<file path="config.mk">
export PLATFORM = asap7
export DESIGN_NAME = sorted_stream_merge
export DESIGN_NICKNAME = d
export VERILOG_FILES = /design/src/rtl/sorted_stream_merge.sv
export SDC_FILE = /design/constraint.sdc
export NUM_CORES = 1
export LEC_CHECK = 0
export BUFFER_PORTS_ARGS = -buffer_cell BUFx3_ASAP7_75t_R
export CORE_UTILIZATION = 51
export CORNER = TC
export DETAILED_ROUTE_END_ITERATION = 6
export GPL_ROUTABILITY_DRIVEN = 0
export GPL_TIMING_DRIVEN = 0
export PLACE_DENSITY = 0.79
export SLEW_MARGIN = 15
export SYNTH_ARGS = -nofsm -noshare
export SYNTH_HDL_FRONTEND = slang
export SYNTH_SLANG_ARGS = --single-unit
</file>
<file path="constraint.sdc">
# times in ps, capacitances in fF
create_clock -name clk -period 645 [get_ports clk]
set_input_delay 64.5 -clock clk [delete_from_list [all_inputs] [get_ports clk]]
set_output_delay 64.5 -clock clk [all_outputs]
set_load 1 [all_outputs]
</file>
<file path="src/rtl/sorted_stream_merge.sv">
// Two-way merge of independently sorted signed frames into one sorted frame, registered output.
// Optional input-order checker enabled by defining SORTED_STREAM_MERGE_ORDER_CHECK_EN.
module sorted_stream_merge #(
  parameter int width = 32
) (
  input  logic             clk,
  input  logic             rst_n,
  input  logic             a_valid,
  output logic             a_ready,
  input  logic [width-1:0] a_data,
  input  logic             a_last,
  input  logic             b_valid,
  output logic             b_ready,
  input  logic [width-1:0] b_data,
  input  logic             b_last,
  output logic             out_valid,
  input  logic             out_ready,
  output logic [width-1:0] out_data,
  output logic             out_last,
  output logic             order_err
);

  // Handshake: a word moves on a port in any cycle where valid && ready.
  // Readies never look at other readies; they follow state, valids, data and out_ready.
  typedef enum logic [1:0] {BOTH, ONLY_A, ONLY_B} state_t;

  state_t state, state_next;
  logic   load;
  logic   a_fire, b_fire;

  assign load   = !out_valid || out_ready;
  assign a_fire = a_valid && a_ready;
  assign b_fire = b_valid && b_ready;

  always_comb begin
    a_ready = 1'b0;
    b_ready = 1'b0;
    case (state)
      BOTH: begin
        // Ties favour A so equal keys keep their A-before-B order.
        if (a_valid && b_valid && load) begin
          if ($signed(a_data) <= $signed(b_data)) a_ready = 1'b1;
          else                                    b_ready = 1'b1;
        end
      end
      ONLY_A:  a_ready = load;
      ONLY_B:  b_ready = load;
      default: ;
    endcase
    if (!rst_n) begin
      a_ready = 1'b0;
      b_ready = 1'b0;
    end
  end

  always_comb begin
    state_next = state;
    case (state)
      BOTH: begin
        if (a_fire && a_last)      state_next = ONLY_B;
        else if (b_fire && b_last) state_next = ONLY_A;
      end
      ONLY_A:  if (a_fire && a_last) state_next = BOTH;
      ONLY_B:  if (b_fire && b_last) state_next = BOTH;
      default: state_next = BOTH;
    endcase
  end

  always_ff @(posedge clk or negedge rst_n) begin
    if (!rst_n) state <= BOTH;
    else        state <= state_next;
  end

  // Merged frame ends only when the second input frame finishes.
  always_ff @(posedge clk or negedge rst_n) begin
    if (!rst_n) begin
      out_valid <= 1'b0;
      out_data  <= '0;
      out_last  <= 1'b0;
    end else if (load) begin
      out_valid <= a_fire || b_fire;
      if (a_fire) begin
        out_data <= a_data;
        out_last <= (state == ONLY_A) && a_last;
      end else if (b_fire) begin
        out_data <= b_data;
        out_last <= (state == ONLY_B) && b_last;
      end
    end
  end

`ifdef SORTED_STREAM_MERGE_ORDER_CHECK_EN
  logic [width-1:0] a_prev, b_prev;
  logic             a_first, b_first;

  // First word of each frame has no predecessor to compare against.
  always_ff @(posedge clk or negedge rst_n) begin
    if (!rst_n) begin
      a_prev    <= '0;
      b_prev    <= '0;
      a_first   <= 1'b1;
      b_first   <= 1'b1;
      order_err <= 1'b0;
    end else begin
      if (a_fire) begin
        a_prev  <= a_data;
        a_first <= a_last;
        if (!a_first && ($signed(a_data) < $signed(a_prev))) order_err <= 1'b1;
      end
      if (b_fire) begin
        b_prev  <= b_data;
        b_first <= b_last;
        if (!b_first && ($signed(b_data) < $signed(b_prev))) order_err <= 1'b1;
      end
    end
  end
`else
  assign order_err = 1'b0;
`endif

endmodule

</file>
# After elaboration in Yosys (flattened, before gate mapping)
# Cells that the tools add are included.
# Widths: inputs -> output; s select.
[word_totals]
reg_bits = 36
in_bits = 71
out_inout_bits = 37
elab_cells = 42
[classes]
magnitude_cmp = 1
n_eq_ne = 5
mux = 17
reduce_logical = 15
[op_table]
columns = ["cell", "count"]
rows = [
  ["$mux 32", 2],
  ["$le 32x32->1", 1],
  ["$logic_and 1x1->1", 8],
  ["$mux 1", 8],
  ["$mux 2", 4],
  ["$pmux 2 s3", 1],
  ["$ne 2x2->1 const B", 2],
  ["$pmux 1 s2", 2],
  ["$ne 3x3->1 const B", 1],
  ["$reduce_and 3->1", 1],
  ["$eq 2x1->1 const B", 1],
  ["$eq 2x2->1 const B", 1],
  ["$logic_not 2->1", 1],
  ["$logic_or 1x1->1", 2],
  ["$reduce_and 2->1", 1],
  ["$reduce_bool 2->1", 1],
  ["$logic_not 1->1", 1],
]

# Depth between registers and ports, before layout
# Gate-level depths: netlist of the first run.
[logic_depth]
word_depth = 11
depth_mapped = 12

# Least setup slack after synthesis of the first run
# No wires, ideal clock.
[synth_timing]
kind = "input-to-output"
from = "input port a_data[14]"
to = "output port b_ready"
t_arrival_ps = 334.3
required_time_ps = 580.5
path_slack_ps = 246.2
path_stages = 11
path_buffers = 2
cell_sequence = "XNOR2x1 OA21x2 AND4x1 AND5x2 AOI211x1 OA211x2 BUFx4f BUFx2 NOR2x1 AND2x2 OA21x2"
[synth_via]
elab_chain_len = 5
[synth_rtl]
columns = ["element", "line_no", "text"]
rows = [
  ["start, declared", "10", "input logic [width-1:0] a_data,"],
  ["$le 32x32->1", "42", "if ($signed(a_data) <= $signed(b_data)) a_ready = 1'b1;"],
  ["$mux 1", "42", ""],
  ["$mux 1", "41", "if (a_valid && b_valid && load) begin"],
  ["$pmux 1 s2", "38", "case (state)"],
  ["$mux 1", "50", "if (!rst_n) begin"],
  ["end, declared", "13", "output logic b_ready,"],
]
# No other way between the ends.

# Worst setup path after layout of the first run
[layout_timing]
from = "input port a_data[29]"
to = "output port b_ready"
# Same word-level chain as after synthesis.

==> results of run 1 <==
## kinds of logic (layout without fill, tap and decap cells)
family,count (synthesis),after routing,share of synthesized area
AO/OA/AOI/OAI,144,144,0.344
XOR/XNOR,20,20,0.0705
adder cells (fa/ha/maj),5,5,0.0141
buffers and inverters,98,212,0.111
flip-flops,36,36,0.293
other,2,37,0.00188
AND/OR/NAND/NOR,79,79,0.166
## metrics by stage
step | power (mW) | std cells
2_1_floorplan | 0.301 | 419
3_3_place_gp | 0.378 | 595
3_5_place_dp | 0.381 | 595
4_1_cts | 0.429 | 603
5_1_grt | 0.444 | 603
6_report | 0.429 | 603
## cells in the final DEF, fill, tap and decap left out, types with 8 or more instances in the layout
cell type / Yosys / final
AO21x1: 42 / 42
AOI21x1: 22 / 22
NOR2x1: 24 / 24
DFFASRHQNx1: 36 / 36
TIEHIx1: 1 / 36
AND2x2: 8 / 8
XNOR2x2: 15 / 15
BUFx3: 6 / 112
BUFx2: 12 / 17
OA21x2: 21 / 21
AND3x1: 8 / 8
NAND2x1: 22 / 22
INVx1: 77 / 77
OA211x2: 39 / 39
## worst min path at each step
| stage | from | endpoint | slack [ps] |
|---|---|---|---|
| 2_1_floorplan | rst_n | out_data[0] | 43 |
| 3_3_place_gp | state[0] | state[1] | 74 |
| 3_5_place_dp | state[0] | state[1] | 73 |
| 4_1_cts | a_data[27] | out_data[27] | 23 |
| 5_1_grt | a_data[29] | out_data[29] | 22 |
| 6_report | rst_n | out_valid | 13 |
## layer usage
| layer | vias up | routed length, um |
|---|---|---|
| M7 | - | 0 |
| M6 | 0 | 0 |
| M2 | 2193 | 419 |
| M5 | 0 | 46 |
| M3 | 347 | 565 |
| M1 | 1552 | - |
| M4 | 54 | 151 |
## flip-flops by register name, summed over array words and instances (netlist names)
register   count
out_valid      1
out_data      32
state          2
out_last       1
## worst max-delay path, delay by kind of cell
kind,cells,cell delay [ps]
simple gates,4,120
compound gates,3,85
buf+inv,5,103
xor+xnor,1,21
## power by group through the flow
stage          sequential [mW]  clock [mW]  combinational, mW
2_1_floorplan            0.129           0              0.172
3_3_place_gp             0.131           0              0.248
3_5_place_dp             0.131           0              0.250
4_1_cts                  0.129      0.0497              0.251
5_1_grt                  0.130      0.0518              0.262
6_report                 0.129      0.0498              0.251
## cell type report
cell class                      count  area share
Sequential cell                    36       0.226
Tie cell                           37      0.0268
Multi-Input combinational cell    248       0.458
Clock buffer                        8      0.0157
Buffer                             21      0.0300
Timing Repair Buffer              106       0.154
Tap cell                           70      0.0338
Inverter                           77      0.0558
==> results_dict.tcl, run 1 <==
set metrics [dict create \
    timing.critical_path.from "a_data[29]" \
    cell_depth_of_the_worst_flop_to_flop_path 9 \
    postRouteWirelength_um 1180 \
    antennaDiodeCount 0 \
    clock-skew-final_ps 5.66 \
    post_cts.repair.setup_buffers 0 \
    drt.antenna.violating_nets 0 \
    worst_r2r_startpoint "out_valid" \
    clock_path_buffers 2 \
    ioPinCount 108 \
    yosysWarningCount 1 \
    net_switching_share_of_the_total_power 0.329 \
    crit-reg2reg-capture "out_data[18]" \
    area_of_the_multi_input_gates_um2 27.6 \
    final.setup.tns_ps 0 \
    final.fill_count 527 \
    grt-busiest-layer "M2" \
    dpl-instance-area_um2 59.4 \
    final.hold.worst_slack_ps 13.4 \
    achievable-frequency_mhz 2160 \
    cts-resized-gates 0 \
    finalMaxSlewViolations 0 \
    synthesized_area_um2 46.6 \
    clock_power_share 0.116 \
    final_worst_setup_slack_ps 183 \
    grt.overflow.total 0 \
    postSynth.topFlopCell "DFFASRHQNx1" \
    syn_area_per_cell_um2 0.121 \
    period_utilization_post_route 0.717 \
    numClockSinks 36 \
    cts-root-buf "BUFx2" \
    global_route.usage.total 0.107 \
    row_count 35 \
    ys_async_sr_fraction 1.00 \
    timing.reg2reg.setup_slack_ps 282 \
    p_int_uw 288 \
    clk_transition_reported_paths_ps 35 \
    m4_usage_grt 0.0339 \
    setup.worst_path.class "input pin to output port" \
    grt_max_degree 42 \
    drv.max_cap_violation_count 0 \
    postCtsHoldBufs 0 \
    finalSetupViolCount 0 \
    power.share.combinational 0.584 \
    irDropWorstVdd_v 0.00193 \
    status "completed" \
    yosysMostFrequentCell "INVx1" \
    post-place-ws_ps 186 \
    grt_use_m2 0.243 \
    detail_route.wl_per_cell_um 1.96 \
    area_enclosed_by_the_die_boundary_um2 133 \
    cp.required_ps 581 \
    yosys_register_bits 36 \
    synth_top_cell_by_area "DFFASRHQNx1" \
    num_vias 4146 \
    synthDistinctLibCells 37 \
    rsz0062_at_grt "no" \
    final_design_area_no_fill_um2 60.3 \
    grt_pass1_vias 4000 \
    area_growth_pct 29.6 \
    p_leak_nw 46.8 \
    detailedRoute.firstPassIterationCount 6 \
    synth_top_cells_by_area "DFFASRHQNx1 (29%), OA211x2 (9.8%), AO21x1 (7.9%), INVx1 (7.2%), AOI21x1 (5.5%)" \
    clk_latency_ps 55 \
    floorplan.initialDensity 0.518 \
    floorplan.core_area_um2 89.8 \
    wire_length_of_the_first_global_routing_pass_um 1890 \
    critPathArrivalTime_ps 398 \
    netlist_top_cells_count "INVx1 (77), AO21x1 (42), OA211x2 (39), DFFASRHQNx1 (36), NOR2x1 (24)" \
    final_layout_size_suffix_gt1_frac 0.443 \
    fin_nets 603 \
    detail_route.iter0.violations 94 \
    final_core_util 0.672 \
    final_hold_viol_count 0 \
    synthCells 384 \
    yosys.area.top_type_share 0.293 \
    cp-end-kind "output port" \
    groute.layer.m3.usage 0.217 \
    critical_path.max_stage_delay_ps 44 \
    crit_chain "BUFx3, XNOR2x1, OA211x2, AND4x1, AND5x2, INVx1, OA211x2, BUFx4f, BUFx2, NOR2x1, AND2x2, OA21x2, BUFx3" \
    post-dp-hpwl_um 910 \
    timing.critical_path.slowest_stage_cell "AND4x1" \
    total_switching_power_uw 141 \
    tightest_slew_ps 161 \
    crit_path_max_fanout 10 \
    power.density_mw_per_mm2 7110 \
    slew-limit-headroom 0.497 \
    finalWorstPathRequiredPeriod_ps 462 \
    chip_height_um 11.6 \
    drt_drc_violations_left 0 \
    cts_buffers 5 \
    cts_tree "done" \
    yosysSeqAreaShare 0.293 \
    p_seq_frac 0.300 \
    number_of_h_tree_branching_levels 2 \
    regArea_um2 13.6 \
    timing.critical_path.from_type "input pin" \
    die_x_um 11.6 \
    timing.hold.worst.class "input pin to async pin" \
    io_buffer_count 106 \
    endpoint "b_ready" \
    route.detailed.vias_per_inst 6.88 \
]
Power figures use the tool's default switching activity.
==> run 2, diff against run 1 <==
ABC_AREA = 1   (was not set)
PLACE_DENSITY = 0.76   (was 0.79)
clock period = 440 ps   (was 645 ps; I/O delays follow)
==> results_dict.tcl, run 2 <==
set metrics [dict create \
    postRouteWirelength_um 1300 \
    yosysMostFrequentCell "NOR2x1" \
    final_layout_size_suffix_gt1_frac 0.312 \
    netlist_top_cells_count "NOR2x1 (103), INVx1 (93), OAI21x1 (57), NAND2x1 (56), DFFASRHQNx1 (36)" \
    cts-resized-gates 0 \
    cp.required_ps 396 \
    global_route.usage.total 0.0940 \
    timing.critical_path.from_type "input pin" \
    period_utilization_post_route 0.743 \
    postCtsHoldBufs 0 \
    yosys_register_bits 36 \
    area_growth_pct 21.2 \
    detailedRoute.firstPassIterationCount 3 \
    drt_drc_violations_left 0 \
    power.density_mw_per_mm2 8380 \
    final_hold_viol_count 0 \
    ys_async_sr_fraction 1.00 \
    m2Wirelength_um 476 \
    drv.max_cap_violation_count 0 \
    grt_max_degree 40 \
    mostFrequentLayoutCells "BUFx3 (111), NOR2x1 (103), INVx1 (93)" \
    largest_registers "out_data: 32 flops, state: 2 flops" \
    crit_chain "BUFx3, XOR2x2, NOR2x1, NAND2x2, NOR2x2, NAND2x2, INVx1, OAI21x1, AOI21x1, AOI21x1, NOR2x1, BUFx3" \
    timing.critical_path.slowest_stage_cell "XOR2x2" \
    clock_path_buffers 2 \
    row_count 40 \
    post-dp-hpwl_um 1040 \
    detailed_routed_wire_length_on_m4_um 96 \
    synth_top_cell_by_area "DFFASRHQNx1" \
    number_of_h_tree_branching_levels 2 \
    route.detailed.vias_per_inst 6.14 \
    final_design_area_no_fill_um2 76.7 \
    regArea_um2 13.6 \
    antennaDiodeCount 0 \
    grt.overflow.total 0 \
    setup.worst_path.class "input pin to output port" \
    final.setup.tns_ps 0 \
    achievable-frequency_mhz 3060 \
    cts_tree "done" \
    clk_transition_reported_paths_ps 22 \
    final.fill_count 681 \
    wire_length_of_the_first_global_routing_pass_um 2130 \
    timing.hold.worst.class "input pin to async pin" \
    cell_depth_of_the_worst_flop_to_flop_path 10 \
    finalSetupViolCount 0 \
    yosys.area.top_type_share 0.216 \
    ioPinCount 108 \
    timing.critical_path.from "a_data[30]" \
    area_enclosed_by_the_die_boundary_um2 173 \
    synthDistinctLibCells 30 \
    routed-wl-m3_um 657 \
    critPathArrivalTime_ps 283 \
    clock-skew-final_ps 2.46 \
    p_leak_nw 56.4 \
    detail_route.wl_per_cell_um 1.72 \
    final_core_util 0.642 \
    dpl-instance-area_um2 75.9 \
    syn_area_per_cell_um2 0.119 \
    mostFrequentLayoutCell "BUFx3" \
    finalPower_uw 643 \
    max_flop_register "out_data" \
    die_x_um 13.1 \
    numClockSinks 36 \
    synthesized_area_um2 63.3 \
    area_of_the_multi_input_gates_um2 43.0 \
    clk_latency_ps 57 \
    drt.antenna.violating_nets 0 \
    floorplan.initialDensity 0.529 \
    status "completed" \
    largest_delay_contributor_family_on_the_critical_path "simple AND/OR/NAND/NOR gates" \
    grt_pass1_vias 4734 \
    synth_top_cells_by_area "DFFASRHQNx1 (22%), NOR2x1 (14%), OAI21x1 (11%), NAND3x1 (8.6%), XOR2x2 (7.9%)" \
    cts_buffers 5 \
    rsz0062_at_grt "no" \
    critical_path.n_buffers_inverters 3 \
    worst-path-stages 12 \
    largest_register_ffs 32 \
    cp-end-kind "output port" \
    yosysWarningCount 1 \
    worst_r2r_startpoint "out_valid" \
    num_vias 4639 \
    io_buffer_count 100 \
    critical_path.max_stage_delay_ps 38 \
    chip_height_um 13.1 \
    detail_route.iter0.violations 18 \
    fin_nets 746 \
    synthCells 533 \
    yosysSeqAreaShare 0.216 \
    floorplan.core_area_um2 120 \
    finalMaxSlewViolations 0 \
    cts-root-buf "BUFx4" \
    crit_path_max_fanout 4 \
    slew-limit-headroom 0.569 \
    irDropWorstVdd_v 0.00483 \
    finalWorstPathRequiredPeriod_ps 327 \
    tightest_slew_ps 138 \
    post_cts.repair.setup_buffers 0 \
    postSynth.topFlopCell "DFFASRHQNx1" \
]
==> run 2: changes by cell type after synthesis, sizes merged, moves of 31 or more <==
cell   before  now
NAND3       2   35
AO21       42    1
OA211      39    0
OAI21       2   57
NAND2      22   60
NOR2       24  104
XOR2        0   31
==> run 2: cell type report <==
cell class	instances	share of cell area
tie cells	37	0.0211
well taps	80	0.0304
inverters	95	0.0545
multi-input cells	376	0.560
repair buffers	100	0.114
flip-flops and latches	36	0.178
plain buffers	24	0.0314
clock buffers	8	0.0108
==> run 2: power breakdown <==
group          switching, mW  internal, mW
Sequential            0.0158         0.165
Clock                 0.0350        0.0326
Combinational          0.207         0.188
Total                  0.257         0.385
==> run 2: cell families after synthesis <==
family | count (synthesis) | synth area share
buffers and inverters | 119 | 0.104
other | 2 | 0.00138
xor gates and xnor gates | 50 | 0.127
AOI/OAI and AO/OA | 111 | 0.201
and+or+nand+nor | 215 | 0.350
DFF | 36 | 0.216
==> run 2: through the flow <==
step / hold WS [ps] / setup slack (ps) / cells
floorplan: 22.8 / 101 / 568
global placement: 67.6 / 71.3 / 748
detailed placement: 69.0 / 68.5 / 748
CTS: 4.57 / 114 / 756
global route: 2.80 / 106 / 756
finish: 3.86 / 113 / 756
==> run 2: path summary, 6_finish.rpt <==
kind / end / slack, ps
worst min-delay path: out_data[27] / 4
worst max-delay path: b_ready / 113
min in group clk: out_data[20] / 7
worst min register to register: out_data[21] / 77
max in group asynchronous: out_data[9] / 404
worst max register to register: out_data[15] / 120
==> run 2: layer usage <==
metal,vias up,track usage,part of all wire
M1,1878,-,-
M2,2471,0.194,0.37
M3,225,0.199,0.51
M4,65,0.0292,0.074
M5,0,0.0345,0.052
M6,0,0,0
M7,-,0,0
==> run 3, diff against run 2 <==
ABC_AREA = 0   (was 1)
CORE_UTILIZATION = 49   (was 51)
PLACE_DENSITY = 0.8   (was 0.76)
clock period = 290 ps   (was 440 ps; I/O delays follow)
==> results_dict.tcl, run 3 (synthesized netlist as in run 1, its figures left out) <==
set metrics [dict create \
    largest_registers "out_data: 32 flops, state: 2 flops" \
    post-dp-hpwl_um 924 \
    drt.antenna.violating_nets 0 \
    cp-end-kind "output port" \
    floorplan.core_area_um2 91.9 \
    finalMaxSlewViolations 0 \
    grt_pass1_vias 4184 \
    fin_nets 646 \
    mostFrequentLayoutCell "BUFx3" \
    finalPower_uw 976 \
    rsz0062_at_grt "yes" \
    final_worst_setup_slack_ps -49.2 \
    detail_route.iter0.violations 72 \
    status "finished, violations left" \
    num_vias 4419 \
    finalSetupViolCount 38 \
    row_count 35 \
    clk_latency_ps 53 \
    achievable-frequency_mhz 2950 \
    cts_tree "done" \
    grt_max_degree 37 \
    detail_route.wl_per_cell_um 1.97 \
    slew-limit-headroom 0.476 \
    numClockSinks 36 \
    violations "setup timing" \
    area_growth_pct 43.3 \
    tightest_slew_ps 168 \
    drv.max_cap_violation_count 0 \
    io_buffer_count 106 \
    power.density_mw_per_mm2 14600 \
    postRouteWirelength_um 1270 \
    setup.worst_path.class "input pin to output port" \
    critPathArrivalTime_ps 310 \
    finish.cell_count_without_fillers 645 \
    route.detailed.vias_per_inst 6.85 \
    mostFrequentLayoutCells "BUFx3 (115), INVx1 (74), AO21x1 (42)" \
    clock_path_buffers 2 \
    cell_count_after_placement 595 \
    irDropWorstVdd_v 0.00479 \
    cts-root-buf "BUFx2" \
    largest_register_ffs 32 \
    wire_length_of_the_first_global_routing_pass_um 1960 \
    cp.required_ps 261 \
    ioPinCount 108 \
    clk_transition_reported_paths_ps 33 \
    die_x_um 11.7 \
    antennaDiodeCount 0 \
    max_flop_register "out_data" \
    clock-skew-final_ps 4.78 \
    timing.hold.worst.class "input pin to flop" \
    finalWorstPathRequiredPeriod_ps 339 \
    crit_path_max_fanout 3 \
    global_route.usage.total 0.110 \
    area_enclosed_by_the_die_boundary_um2 138 \
    detailedRoute.firstPassIterationCount 4 \
    timing.critical_path.from_type "input pin" \
    cts_buffers 5 \
    final_hold_viol_count 0 \
    final_layout_size_suffix_gt1_frac 0.499 \
    drt_drc_violations_left 0 \
    floorplan.initialDensity 0.507 \
    p_leak_nw 57.5 \
    chip_height_um 11.7 \
    number_of_h_tree_branching_levels 2 \
    grt.overflow.total 0 \
    final.setup.tns_ps -1534 \
    period_utilization_post_route 1.17 \
]
==> run 3: cell types whose count changed in the layout (fill, tap and decap cells not counted), moves of 22 or more <==
cell     previous run  this run
XOR2x2             31         0
NAND2x1            56        22
AO21x1              1        42
NOR2x1            103        22
BUFx2               9        31
OAI21x1            57         2
NAND3x1            34         2
OA211x2             0        39
==> run 3: per-layer routing <==
metal | up-vias | share of wire | global-route usage | routed length, um
M1 | 1637 | - | - | -
M2 | 2296 | 0.32 | 0.241 | 407
M3 | 416 | 0.49 | 0.228 | 618
M4 | 70 | 0.15 | 0.0357 | 188
M5 | 0 | 0.046 | 0.0306 | 58
M6 | 0 | 0 | 0 | 0
M7 | - | 0 | 0 | 0
==> run 3: path summary, 6_finish.rpt <==
path                            slack [ps]      endpoint      start  cells past startpoint
worst min-delay path                     3      state[0]     a_last                      3
worst max register to register         -38  out_data[18]  out_valid                      9
max in group asynchronous              226   out_data[6]      rst_n                      2
min in group asynchronous               25  out_data[21]      rst_n                      2
worst max-delay path                   -49       b_ready  a_data[5]                     12
worst min register to register          72      state[1]   state[0]                      1
==> run 3: what timing repair did <==
action	in CTS	in global routing
setup buffers	12	9
resized for setup	40	32
hold buffers	22	0
setup endpoints to repair	38	38
pin swaps	9	24
endpoints found under the hold margin	58	0
cloned	2	0
==> run 3: layout make-up <==
class | instances | area (um^2)
repair buffers | 150 | 14.6
flip-flops and latches | 36 | 13.6
inverters | 77 | 3.41
clock buffers | 7 | 0.714
multi-input cells | 248 | 28.1
well taps | 70 | 2.04
plain buffers | 20 | 2.57
tie cells | 37 | 1.62
fillers | 503 | 25.1
==> run 3: per-stage QoR <==
| stage | util | hold WS (ps) | area, um^2 | setup WS, ps |
|---|---|---|---|---|
| finish | 0.726 | 3.40 | 66.7 | -49.2 |
| global route | 0.726 | 1.57 | 66.7 | -54.9 |
| CTS | 0.705 | 1.45 | 64.7 | -60.2 |
| detailed placement | 0.647 | 52.2 | 59.5 | -106 |
| global placement | 0.647 | 52.0 | 59.5 | -105 |
| floorplan | - | 7.84 | 48.1 | -47.9 |
==> run 3: report_power, final <==
| group | internal (mW) | switching (mW) |
|---|---|---|
| Clock | 0.0406 | 0.0486 |
| Combinational | 0.361 | 0.238 |
| Sequential | 0.254 | 0.0328 |
| Total | 0.656 | 0.320 |
==> run 3: worst max-delay path: stages <==
cell      delay [ps]
BUFx12f           12
XNOR2x2           32
OA211x2           38
AO21x1            26
AND5x2            31
AOI211x1          16
OA211x2           35
BUFx12f           20
NOR2x2             7
AND2x2            20
OA21x2            23
BUFx3             18
